<file path="src/rtl/fpu_mac_sched.sv">
// Issue scheduler sharing one fused MAC between a scalar FMUL/FMAC port and a 4-step FIPR port.
// Optional statistics counters are enabled with `define FPU_MAC_SCHED_STATS_EN.
module fpu_mac_sched #(
  parameter int unsigned MAC_LAT = 1,
  parameter int unsigned TAG_W   = 4
) (
  input  logic             clk,
  input  logic             rst_n,
  input  logic             s_valid,
  output logic             s_ready,
  input  logic [31:0]      s_a,
  input  logic [31:0]      s_b,
  input  logic [31:0]      s_c,
  input  logic             s_sub,
  input  logic [TAG_W-1:0] s_tag,
  output logic             s_rvalid,
  output logic [31:0]      s_rdata,
  output logic [TAG_W-1:0] s_rtag,
  input  logic             v_valid,
  output logic             v_ready,
  input  logic [127:0]     v_a,
  input  logic [127:0]     v_b,
  input  logic [TAG_W-1:0] v_tag,
  output logic             v_rvalid,
  output logic [31:0]      v_rdata,
  output logic [TAG_W-1:0] v_rtag,
  output logic             mac_issue,
  output logic [31:0]      mac_a,
  output logic [31:0]      mac_b,
  output logic [31:0]      mac_c,
  output logic             mac_sub,
  input  logic [31:0]      mac_dest
`ifdef FPU_MAC_SCHED_STATS_EN
  ,
  output logic [31:0]      stat_issue,
  output logic [31:0]      stat_stall
`endif
);

  typedef struct packed {
    logic             valid;
    logic             is_vec;
    logic [TAG_W-1:0] tag;
  } trk_t;

  typedef enum logic [1:0] {IDLE, ISSUE, WAIT} state_t;

  state_t             state_q, state_d;
  logic [1:0]         k_q, k_d;
  logic [127:0]       va_q, va_d, vb_q, vb_d;
  logic [TAG_W-1:0]   vtag_q, vtag_d;
  logic               run_q;
  trk_t               trk_q [MAC_LAT];
  trk_t               push;
  trk_t               head;
  logic               head_vec;
  logic               vec_issue;
  logic [31:0]        vec_a, vec_b, vec_c;
  logic [1:0]         k_sel;
  logic               s_acc;

  // Out-of-reset flag gates the ready outputs so nothing is accepted during reset
  always_ff @(posedge clk or negedge rst_n) begin
    if (!rst_n) run_q <= 1'b0;
    else        run_q <= 1'b1;
  end

  always_ff @(posedge clk or negedge rst_n) begin
    if (!rst_n) begin
      state_q <= IDLE;
      k_q     <= 2'd0;
      va_q    <= '0;
      vb_q    <= '0;
      vtag_q  <= '0;
    end else begin
      state_q <= state_d;
      k_q     <= k_d;
      va_q    <= va_d;
      vb_q    <= vb_d;
      vtag_q  <= vtag_d;
    end
  end

  // In-flight tracker: the head entry lines up with mac_dest of the op it describes
  always_ff @(posedge clk or negedge rst_n) begin
    if (!rst_n) begin
      for (int unsigned i = 0; i < MAC_LAT; i++) trk_q[i] <= '0;
    end else begin
      trk_q[0] <= push;
      for (int unsigned i = 1; i < MAC_LAT; i++) trk_q[i] <= trk_q[i-1];
    end
  end

  assign head     = trk_q[MAC_LAT-1];
  assign head_vec = head.valid & head.is_vec;

  // Vector FSM; WAIT chains the next step directly off mac_dest
  always_comb begin
    state_d   = state_q;
    k_d       = k_q;
    va_d      = va_q;
    vb_d      = vb_q;
    vtag_d    = vtag_q;
    vec_issue = 1'b0;
    k_sel     = k_q;
    vec_c     = 32'd0;
    v_ready   = 1'b0;
    v_rvalid  = 1'b0;
    v_rdata   = 32'd0;
    v_rtag    = '0;
    case (state_q)
      IDLE: begin
        v_ready = run_q;
        if (v_valid && run_q) begin
          va_d    = v_a;
          vb_d    = v_b;
          vtag_d  = v_tag;
          k_d     = 2'd0;
          state_d = ISSUE;
        end
      end
      ISSUE: begin
        vec_issue = 1'b1;
        state_d   = WAIT;
      end
      WAIT: begin
        if (head_vec) begin
          if (k_q != 2'd3) begin
            vec_issue = 1'b1;
            k_sel     = 2'(k_q + 2'd1);
            vec_c     = mac_dest;
            k_d       = 2'(k_q + 2'd1);
          end else begin
            v_rvalid = 1'b1;
            v_rdata  = mac_dest;
            v_rtag   = vtag_q;
            state_d  = IDLE;
          end
        end
      end
      default: state_d = IDLE;
    endcase
  end

  assign vec_a = va_q[{k_sel, 5'd0} +: 32];
  assign vec_b = vb_q[{k_sel, 5'd0} +: 32];

  // Slot arbitration: a vector step always owns the MAC
  assign s_ready   = run_q & ~vec_issue;
  assign s_acc     = s_valid & s_ready;
  assign mac_issue = vec_issue | s_acc;
  assign mac_a     = vec_issue ? vec_a : (s_acc ? s_a : 32'd0);
  assign mac_b     = vec_issue ? vec_b : (s_acc ? s_b : 32'd0);
  assign mac_c     = vec_issue ? vec_c : (s_acc ? s_c : 32'd0);
  assign mac_sub   = s_acc & s_sub;

  always_comb begin
    push        = '0;
    push.valid  = mac_issue;
    push.is_vec = vec_issue;
    if (vec_issue)  push.tag = vtag_q;
    else if (s_acc) push.tag = s_tag;
  end

  assign s_rvalid = head.valid & ~head.is_vec;
  assign s_rdata  = s_rvalid ? mac_dest : 32'd0;
  assign s_rtag   = s_rvalid ? head.tag : '0;

`ifdef FPU_MAC_SCHED_STATS_EN
  always_ff @(posedge clk or negedge rst_n) begin
    if (!rst_n) begin
      stat_issue <= 32'd0;
      stat_stall <= 32'd0;
    end else begin
      if (mac_issue)            stat_issue <= 32'(stat_issue + 32'd1);
      if (s_valid && !s_ready)  stat_stall <= 32'(stat_stall + 32'd1);
    end
  end
`endif

endmodule

</file>
<file path="config.mk">
export PLATFORM = asap7
export DESIGN_NAME = fpu_mac_sched
export DESIGN_NICKNAME = d
export VERILOG_FILES = /design/src/rtl/fpu_mac_sched.sv
export SDC_FILE = /design/constraint.sdc
export NUM_CORES = 1
export LEC_CHECK = 0
export ABC_AREA = 1
export BUFFER_PORTS_ARGS = -buffer_cell BUFx2_ASAP7_75t_R
export CAP_MARGIN = 25
export CORE_ASPECT_RATIO = 1.4
export CORE_MARGIN = 3
export CORE_UTILIZATION = 30
export CORNER = BC
export CTS_CLUSTER_SIZE = 8
export DETAILED_ROUTE_END_ITERATION = 6
export HOLD_SLACK_MARGIN = 5.0
export MAX_ROUTING_LAYER = M5
export PLACE_DENSITY_LB_ADDON = 0.15
export SYNTH_ARGS = -nofsm -noshare
export SYNTH_HDL_FRONTEND = slang
export SYNTH_SLANG_ARGS = --single-unit
</file>
<file path="constraint.sdc">
# times in ps, capacitances in fF
create_clock -name clk -period 340 [get_ports clk]
set_input_delay 102 -clock clk [delete_from_list [all_inputs] [get_ports clk]]
set_output_delay 102 -clock clk [all_outputs]
set_load 1 [all_outputs]
</file>
==> results.toml, run 1 <==
[run_status]
status = "finished with violations"
violations = "negative setup slack"

[global_route]
grt_max_degree = 77
grt_pass1_wl_um = 12570
grt_pass1_vias = 17868
grt_use_total_pct = 11.48
grt_overflow_total = 0

[floorplan]
die_area_um2 = 1185
floorplan.initialDensity_pct = 30.36
ios = 571
chipWidth_um = 29.96
coreArea_um2 = 794.5
chipHeight_um = 39.55
rows = 123

[clock_tree]
clockRootBuffer = "BUFx8"
cts_made_buffers = 39
cts.sink_count = 271
clk-insertion-delay-late_ps = 70
cts_tree = "done"
cts_buffer_depth = 3
h-tree-depth = 2
path_clk_slew_ps = 8

[drt]
ant_nets = 0
vias = 19293
routed_via_density = 6.793
drt_iter0_markers = 326
firstDrtPassIters = 4
drc = 0
wirelength_um = 9026
wl_per_cell_um = 3.178

[synthesis]
syn_area_um2 = 241.2
ys_types = 23
yosys_warnings = 1
synth.avg_cell_area_um2 = 0.1443
netlist_instances = 1671
ys_ff_latch = 271
seq_area_frac_synth_pct = 42.60

[sta]
max_freq_mhz = 2528
rsz0062_at_grt = "true"
fin_crit_sh_pct = 116.3
finClkSkew_ps = 5.011
final-hold-violation-count = 0
report.final.slew_viol_count = 0
finalWorstSetupSlack_ps = -55.59
max_slew.worst_pin.slew_ps = 175.4
period_needed_ps = 395.6
whs_ps = 31.57
max_slew_margin_pct = 45.19
final-setup-viol-count = 136

[critical_path]
crit_path_end_kind = "primary output"
required_ps = 238
crit_fanout = 8
worst_setup_path_start_kind = "flop"
setup.worst_path.class = "flop to primary output"
arrival_ps = 294

[finish]
nNetsFinal = 2989
utilization_pct = 42.11
drive_gt1_share_pct = 35.12
antenna_cells = 0
areaGrowthSynthToFinish_pct = 38.72
stdcell_count = 2840

[placement]
gp_congestion = 0.6198
hpwl_um = 7040
dp.cells = 2734
numPortBuffers = 570
post-place-ws_ps = 1.896

[flow_run]
drv_cap = 0

[min_path]
hold_class = "input pin to async pin"

[power_and_ir_drop]
power_density_nw_per_um2 = 21690
peakVddDrop_mv = 5.921
leakagePower_nw = 189.7
==> worst paths after layout <==
check	start	end	slack (ps)	cells after the start
setup / recovery	head[5]	mac_a[17]	-56	12
min in group clk	vtag_q[3]	head[3]	35	1
max in group asynchronous	rst_n	vb_q[7]	195	2
hold reg to reg	vtag_q[3]	head[3]	35	1
hold / removal	rst_n	va_q[82]	32	1
setup reg to reg	run_q	vb_q[94]	54	6
==> stage by stage <==
stage / setup TNS, ps / cell area [um^2] / total power, mW
finish: -5078 / 334.5 / 7.255
CTS: -6355 / 326.2 / 7.169
detailed placement: 0 / 303.1 / 5.255
floorplan: 0 / 253.0 / 4.651
global route: -6767 / 334.5 / 7.511
global placement: 0 / 303.1 / 5.242
==> cell usage after synthesis (all sizes together) <==
cell type,instances,share of area [%]
AND2,40,1.5
AND3,42,1.5
AO21,263,9.5
AOI21,2,0.097
BUF,139,5.0
DFFASRHQN,271,43
INV,88,1.6
NAND2,8,0.34
NAND3,65,6.5
NOR2,454,17
OA21,1,0.042
OAI21,260,13
OAI22,36,2.2
OR2,1,0.036
TIEHI,1,0.018
==> cell families after synthesis <==
group / after synthesis / synth area share [%]
buf+inv: 227 / 6.590
compound gates: 562 / 24.43
other cells: 1 / 0.01814
simple gates: 610 / 26.36
flops: 271 / 42.60
==> flip-flops by register name (all words and copies together), names as in the netlist <==
| register | count |
|---|---|
| head | 6 |
| va_q | 128 |
| vb_q | 128 |
| k_q | 2 |
| state_q | 2 |
| run_q | 1 |
| vtag_q | 4 |
==> routing by layer <==
metal / track usage (%) / up-vias / part of all wire (%) / wire length [um]
M3: 16.47 / 1204 / 44 / 3980
M4: 4.415 / 378 / 12 / 1056
M5: 3.983 / 0 / 7.8 / 700
M1: - / 7021 / - / -
M2: 18.61 / 10690 / 36 / 3288
M6: - / 0 / 0 / 0
M7: - / - / 0 / 0
==> worst max-delay path, stage by stage (launching register included) <==
cell and delay [ps]:
DFFASRHQNx1 47, NOR2x2 15, BUFx6f 16, BUFx6f 12, OAI21x1 11, OAI21x1 10, BUFx3 18, BUFx6f 15
BUFx12f 20, OAI21x1 13, NOR2x1 10, OAI21x1 10, BUFx3 14
==> final cells by class <==
cell class,instances,area [um^2]
Tie cell,272,11.90
Clock inverter,1,0.4374
Inverter,88,3.995
Timing Repair Buffer,748,70.23
Sequential cell,271,102.7
Clock buffer,42,12.50
Fill cell,3988,459.9
Multi-Input combinational cell,1172,125.6
Tap cell,246,7.173
==> cell usage in the layout (no fill, tap or decap), types with 2 or more instances in the layout <==
cell	synthesis	layout
BUFx2	93	458
NOR2x1	452	428
TIEHIx1	1	272
DFFASRHQNx1	271	271
AO21x1	263	263
OAI21x1	260	260
BUFx3	35	164
INVx1	83	81
BUFx6f	4	80
AND3x1	42	42
NAND3x2	40	41
BUFx16f	0	37
OAI22x1	36	36
BUFx12f	5	31
NOR2x2	2	26
NAND3x1	25	24
AND2x4	0	23
AND2x2	40	16
BUFx4f	2	9
INVx2	5	5
BUFx8	0	5
NAND2x2	2	4
NAND2x1	6	4
AOI21x1	2	2
BUFx4	0	2
BUFx24	0	2
==> power by group <==
part	switching (mW)	internal, mW
clock network	0.557	1.04
logic	1.53	1.52
registers	0.572	2.03
==> timing repair <==
item                                    in CTS  in global routing
setup buffers                               25                 21
gates cloned                                16                  7
resized for setup                          174                172
hold buffers                                 0                  0
endpoints found under the hold margin        0                  0
pin swaps                                   79                 67
endpoints found under the setup margin     136                147
Note: power is estimated with default switching activity, not from simulation.
==> run 2: changes to the inputs <==
==> constraint.sdc (replaced) <==
# times in ps, capacitances in fF
create_clock -name clk -period 440 [get_ports clk]
set_input_delay 132 -clock clk [delete_from_list [all_inputs] [get_ports clk]]
set_output_delay 132 -clock clk [all_outputs]
set_load 1 [all_outputs]
==> run 2 against run 1 <==
Net effect:
- the run now ends clean
- sequential power fell by 23%
- total power fell by 26%
- clock skew rose by 0.82 ps
- wire length fell by 3.4%
- critical path depth fell by 1
- clock power fell by 24%
- final cell count fell by 0.99%
- critical endpoint is now mac_a[15]
- largest power group unchanged
- register-to-register slack improved by 81 ps
- count of clock-buffer cells in the layout fell by 1
- non-clock buffer count fell by 28
- worst setup slack improved by 66 ps
- critical path type unchanged
- sequential cell count did not move
==> results.toml, run 2 (same netlist as run 1, synthesis figures left out) <==
[power_and_ir_drop]
p_clk_share_pct = 22.5
power_density_nw_per_um2 = 16690
peakVddDrop_mv = 4.399
switchingPower_mw = 1.980
power.share.sequential_pct = 37.0
leakagePower_nw = 171.1
combinationalPowerShare_pct = 40.6
p_sw_share_pct = 36.78
p_int_mw = 3.404

[floorplan]
chipHeight_um = 39.55
die_area_um2 = 1185
ios = 571
rows = 123
chipWidth_um = 29.96
floorplan.initialDensity_pct = 30.36
coreArea_um2 = 794.5

[finish]
drive_gt1_share_pct = 33.52
nNetsFinal = 2961
utilization_pct = 40.60
stdcell_count = 2812
layout_common_cells = "BUFx2 (554), NOR2x1 (451), TIEHIx1 (272)"
regArea_um2 = 102.7
final_common_cell = "BUFx2"
fillers = 3988
multiInputGateArea_um2 = 122.9
antenna_cells = 0
areaGrowthSynthToFinish_pct = 33.73

[sta]
fin_crit_sh_pct = 97.74
max_freq_mhz = 2325
max_slew.worst_pin.slew_ps = 252.5
timing.setup.tns_ps = 0
final-setup-viol-count = 0
period_needed_ps = 430.1
finClkSkew_ps = 5.830
final-hold-violation-count = 0
report.final.slew_viol_count = 0
max_slew_margin_pct = 21.08
rsz0062_at_grt = "true"

[drt]
drc = 0
ant_nets = 0
routed_via_density = 6.794
firstDrtPassIters = 4
drt-m2-wl_um = 3214
topRoutingLayerUsed = "M5"
wl_per_cell_um = 3.100
wirelength_um = 8717
wl_m4_um = 1052
dr_wl_m3_um = 3757
drt_iter0_markers = 299
vias = 19104

[placement]
numPortBuffers = 570
hpwl_um = 6810
dp.cells = 2699
gp_congestion = 0.6369

[critical_path]
crit_fanout = 12
crit_path_end_kind = "primary output"
arrival_ps = 298
setup.worst_path.class = "flop to primary output"
worst_setup_path_start_kind = "flop"
required_ps = 308

[clock_tree]
h-tree-depth = 2
cts.sink_count = 271
cts_made_buffers = 39
cts_tree = "done"
path_clk_slew_ps = 8
cts_hold_buf = 0
clk-insertion-delay-late_ps = 71
clockRootBuffer = "BUFx8"
cts_buffer_depth = 3

[min_path]
hold_class = "flop to flop"

[global_route]
grt_overflow_total = 0
grt_pass1_wl_um = 12080
grt_max_degree = 69
grt_use_total_pct = 11.00
grt_pass1_vias = 17272

[run_status]
status = "finished, final reports clean"

[flow_run]
drv_cap = 0
run 2: path summary, 6_finish.rpt:
check | to | slack, ps | cells past startpoint | startpoint
max in group asynchronous | va_q[66] | 246 | 2 | rst_n
setup / recovery | mac_a[15] | 10 | 11 | head[4]
hold reg to reg | head[1] | 38 | 1 | vtag_q[1]
min in group asynchronous | va_q[82] | 68 | 1 | rst_n
hold / removal | head[1] | 38 | 1 | vtag_q[1]
setup reg to reg | vb_q[55] | 135 | 6 | run_q
run 2: layout make-up:
class | count | area share (%)
Timing Repair Buffer | 720 | 18.92
Clock buffer | 41 | 3.775
Multi-Input combinational cell | 1172 | 38.10
Inverter | 88 | 1.275
Tap cell | 246 | 2.224
Clock inverter | 2 | 0.1627
Tie cell | 272 | 3.689
Sequential cell | 271 | 31.85
run 2: repair_timing:
action | 4_1_cts | 5_1_grt
gates resized for setup | 19 | 60
setup buffers | 26 | 37
gates cloned | 2 | 7
pin swaps | 6 | 15
endpoints found under the setup margin | 97 | 86
run 2: worst max-delay path, cell delays in order (launching register included):
cell and delay [ps]:
DFFASRHQNx1 48, NOR2x2 17, NAND2x1 13, OA21x2 22, BUFx6f 17, INVx11 6
BUFx3 22, BUFx6f 16, OAI21x1 11, NOR2x1 10, OAI21x1 10, BUFx2 15
run 2: stage by stage:
step | area, um^2 | hold slack (ps) | setup WS [ps] | power, mW
2_1_floorplan | 253.0 | 37.82 | 61.78 | 3.594
3_3_place_gp | 299.0 | 39.13 | 51.80 | 4.001
3_5_place_dp | 299.2 | 39.05 | 50.28 | 4.018
4_1_cts | 316.2 | 39.04 | 0.8163 | 5.305
5_1_grt | 322.5 | 39.27 | -7.471 | 5.581
6_report | 322.5 | 38.21 | 9.927 | 5.384
run 2: metal layers:
layer | vias up | global-route usage, %
M5 | 0 | 3.963
M3 | 1278 | 15.35
M6 | 0 | -
M2 | 10475 | 18.23
M1 | 6966 | -
M7 | - | -
M4 | 385 | 4.221
run 2: power by group through the flow:
stage	combinational (mW)	clock, mW	sequential [mW]
after floorplan	1.63	0	1.97
after global routing	2.30	1.27	2.02
after global placement	2.00	0	2.00
after CTS	2.08	1.23	1.99
after detailed placement	2.01	0	2.01
final	2.18	1.21	1.99
==> run 3: changes to the inputs <==
--- a/config.mk
+++ b/config.mk
@@ -5,7 +5,6 @@
 export SDC_FILE = /design/constraint.sdc
 export NUM_CORES = 1
 export LEC_CHECK = 0
-export ABC_AREA = 1
 export BUFFER_PORTS_ARGS = -buffer_cell BUFx2_ASAP7_75t_R
 export CAP_MARGIN = 25
 export CORE_ASPECT_RATIO = 1.4
==> run 3 against run 2 <==
Net effect:
- synthesized cell count fell by 16%
- clock power shrank 3%
- worst hold slack improved by 10 ps
- utilization is 0.64 points higher
- non-clock buffer count fell by 50
- synthesized area fell by 12%
- final area shrank 11%
- highest routed layer unchanged
- die area decreased by 10%
- clock skew fell by 2.6 ps
==> results.toml, run 3 <==
[clock_tree]
cts_hold_buf = 0
h-tree-depth = 2
cts.sink_count = 271
cts_buffer_depth = 3
path_clk_slew_ps = 8
cts_tree = "done"
cts_made_buffers = 39
clk-insertion-delay-late_ps = 67
clockRootBuffer = "BUFx8"

[synthesis]
synth.most_common_cell = "DFFASRHQNx1"
ys_types = 29
synth-main-ff-cell = "DFFASRHQNx1"
synth_common_cells = "DFFASRHQNx1 (271), NOR2x1 (263), AO21x1 (261), BUFx2 (126), OR3x1 (119)"
synth.avg_cell_area_um2 = 0.1504
synth_area_leaders = "DFFASRHQNx1 (48%), NOR2x1 (11%), AO21x1 (11%)"
netlist_instances = 1410
yosysTopAreaCell = "DFFASRHQNx1"
async_flop_share_pct = 100.0
synth.top_cell.area_share_pct = 48.43
seq_area_frac_synth_pct = 48.43
syn_area_um2 = 212.1
yosys_warnings = 1
ys_ff_latch = 271

[placement]
postPlaceCellArea_um2 = 267.2
numPortBuffers = 570
gp_congestion = 0.6421
hpwl_um = 6552
dp.cells = 2392

[finish]
stdcell_count = 2476
drive_gt1_share_pct = 35.53
fillers = 3512
nNetsFinal = 2643
regArea_um2 = 102.7
finalInstanceArea_um2 = 286.9
layout_common_cells = "BUFx2 (533), TIEHIx1 (272), DFFASRHQNx1 (271)"
antenna_cells = 0
multiInputGateArea_um2 = 97.39
areaGrowthSynthToFinish_pct = 35.26
final_common_cell = "BUFx2"

[floorplan]
chipWidth_um = 28.47
chipHeight_um = 37.46
rows = 115
ios = 571
coreArea_um2 = 695.8
floorplan.initialDensity_pct = 30.48
die_area_um2 = 1067

[drt]
vias = 18425
drt_iter0_markers = 481
drc = 0
firstDrtPassIters = 4
wl_per_cell_um = 3.526
ant_nets = 0
wirelength_um = 8730
routed_via_density = 7.441

[critical_path]
crit_fanout = 32
setup.worst_path.class = "flop to primary output"
worstReg2RegStart = "run_q"
cp_slowest_stage_delay_ps = 42
rr_worst_depth = 7
path_common_cell = "BUFx3"
cp_slowest_cell = "DFFASRHQNx1"
rrSetupSlack_ps = 128
required_ps = 308
worst_setup_path_start_kind = "flop"
path_cells = "BUFx3 > BUFx3 > INVx1 > AND4x1 > OR2x2 > AND2x2 > BUFx5 > AO222x2 > BUFx2"
arrival_ps = 301
crit_path_end_kind = "primary output"
rr_endpoint = "vb_q[120]"

[sta]
report.final.slew_viol_count = 0
final-hold-violation-count = 0
finClkSkew_ps = 3.233
max_freq_mhz = 2307
period_needed_ps = 433.4
timing.setup.tns_ps = 0
rsz0062_at_grt = "true"
max_slew.worst_pin.slew_ps = 238.0
fin_crit_sh_pct = 98.50
max_slew_margin_pct = 25.61
final-setup-viol-count = 0

[run_status]
status = "finished, final reports clean"

[min_path]
hold_class = "flop to flop"
hold_path.startpoint = "vtag_q[0]"
hold_path_end = "head[0]"
worstHoldPathCells = 2

[global_route]
grt_max_degree = 74
grt_use_total_pct = 11.99
grt_overflow_total = 0
grt_pass1_vias = 16233
grt_pass1_wl_um = 11780

[power_and_ir_drop]
peakVddDrop_mv = 4.415
power_density_nw_per_um2 = 16390
leakagePower_nw = 145.9

[flow_run]
drv_cap = 0
run 3: worst max path at each step:
stage          startpoint   endpoint  slack [ps]  depth (start not counted)
3_5_place_dp       k_q[0]   mac_a[2]          19                          7
5_1_grt           head[5]   mac_a[7]          -6                          8
2_1_floorplan     s_valid  mac_a[10]          89                          5
6_report           k_q[0]  mac_b[15]           7                          9
4_1_cts           head[5]   mac_a[0]          -1                          8
3_3_place_gp       k_q[0]   mac_a[2]          26                          7
run 3: routing by layer:
layer  global-route usage [%]  up-vias  routed length (um)
M7                          -        -                   0
M6                          -        0                   0
M5                      3.878        0                 615
M4                      6.357      344                1333
M3                      16.36     1374                3675
M2                      19.12    10264                3105
M1                          -     6443                   -
run 3: critical path: cells and delay by family (launching register included):
| kind | cells | cell delay [ps] |
|---|---|---|
| buf+inv | 5 | 77 |
| simple gates | 3 | 58 |
| flops | 1 | 42 |
| compound gates | 1 | 33 |
run 3: metrics by stage:
step / hold WS (ps) / setup slack (ps) / util (%) / power [mW]
3_5_place_dp: 49.36 / 19.46 / 38.40 / 3.462
5_1_grt: 50.53 / -5.813 / 41.23 / 4.856
6_report: 48.63 / 6.610 / 41.23 / 4.701
3_3_place_gp: 49.46 / 25.89 / 38.40 / 3.453
4_1_cts: 49.70 / -1.312 / 40.75 / 4.696
2_1_floorplan: 46.88 / 88.90 / - / 3.108
run 3: logic make-up (layout without fill, tap and decap cells):
group / Yosys count / count (layout) / synth area share [%]
AO/OA/AOI/OAI: 507 / 507 / 26.19
buffers and inverters: 159 / 724 / 5.705
flip-flops: 271 / 271 / 48.43
other: 1 / 272 / 0.02062
AND/OR/NAND/NOR: 472 / 472 / 19.65
run 3: power by group:
| part | switching [mW] | total, mW | internal (mW) | leakage, nW |
|---|---|---|---|---|
| registers | 0.373 | 1.90 | 1.53 | 30.8 |
| logic | 0.748 | 1.63 | 0.884 | 103 |
| clock network | 0.413 | 1.17 | 0.756 | 12.0 |
run 3: layout make-up:
class / instances / area share [%]
tie cells: 272 / 4.147
well taps: 230 / 2.338
clock buffers: 40 / 4.131
repair buffers: 670 / 19.36
clock inverters: 1 / 0.05082
flip-flops and latches: 271 / 35.80
multi-input cells: 979 / 33.94
inverters: 13 / 0.2287
run 3: what timing repair did:
action,CTS,global route
setup buffers,18,14
cloned,6,8
endpoints found under the setup margin,98,82
pin swaps,26,55
gates resized for setup,47,51
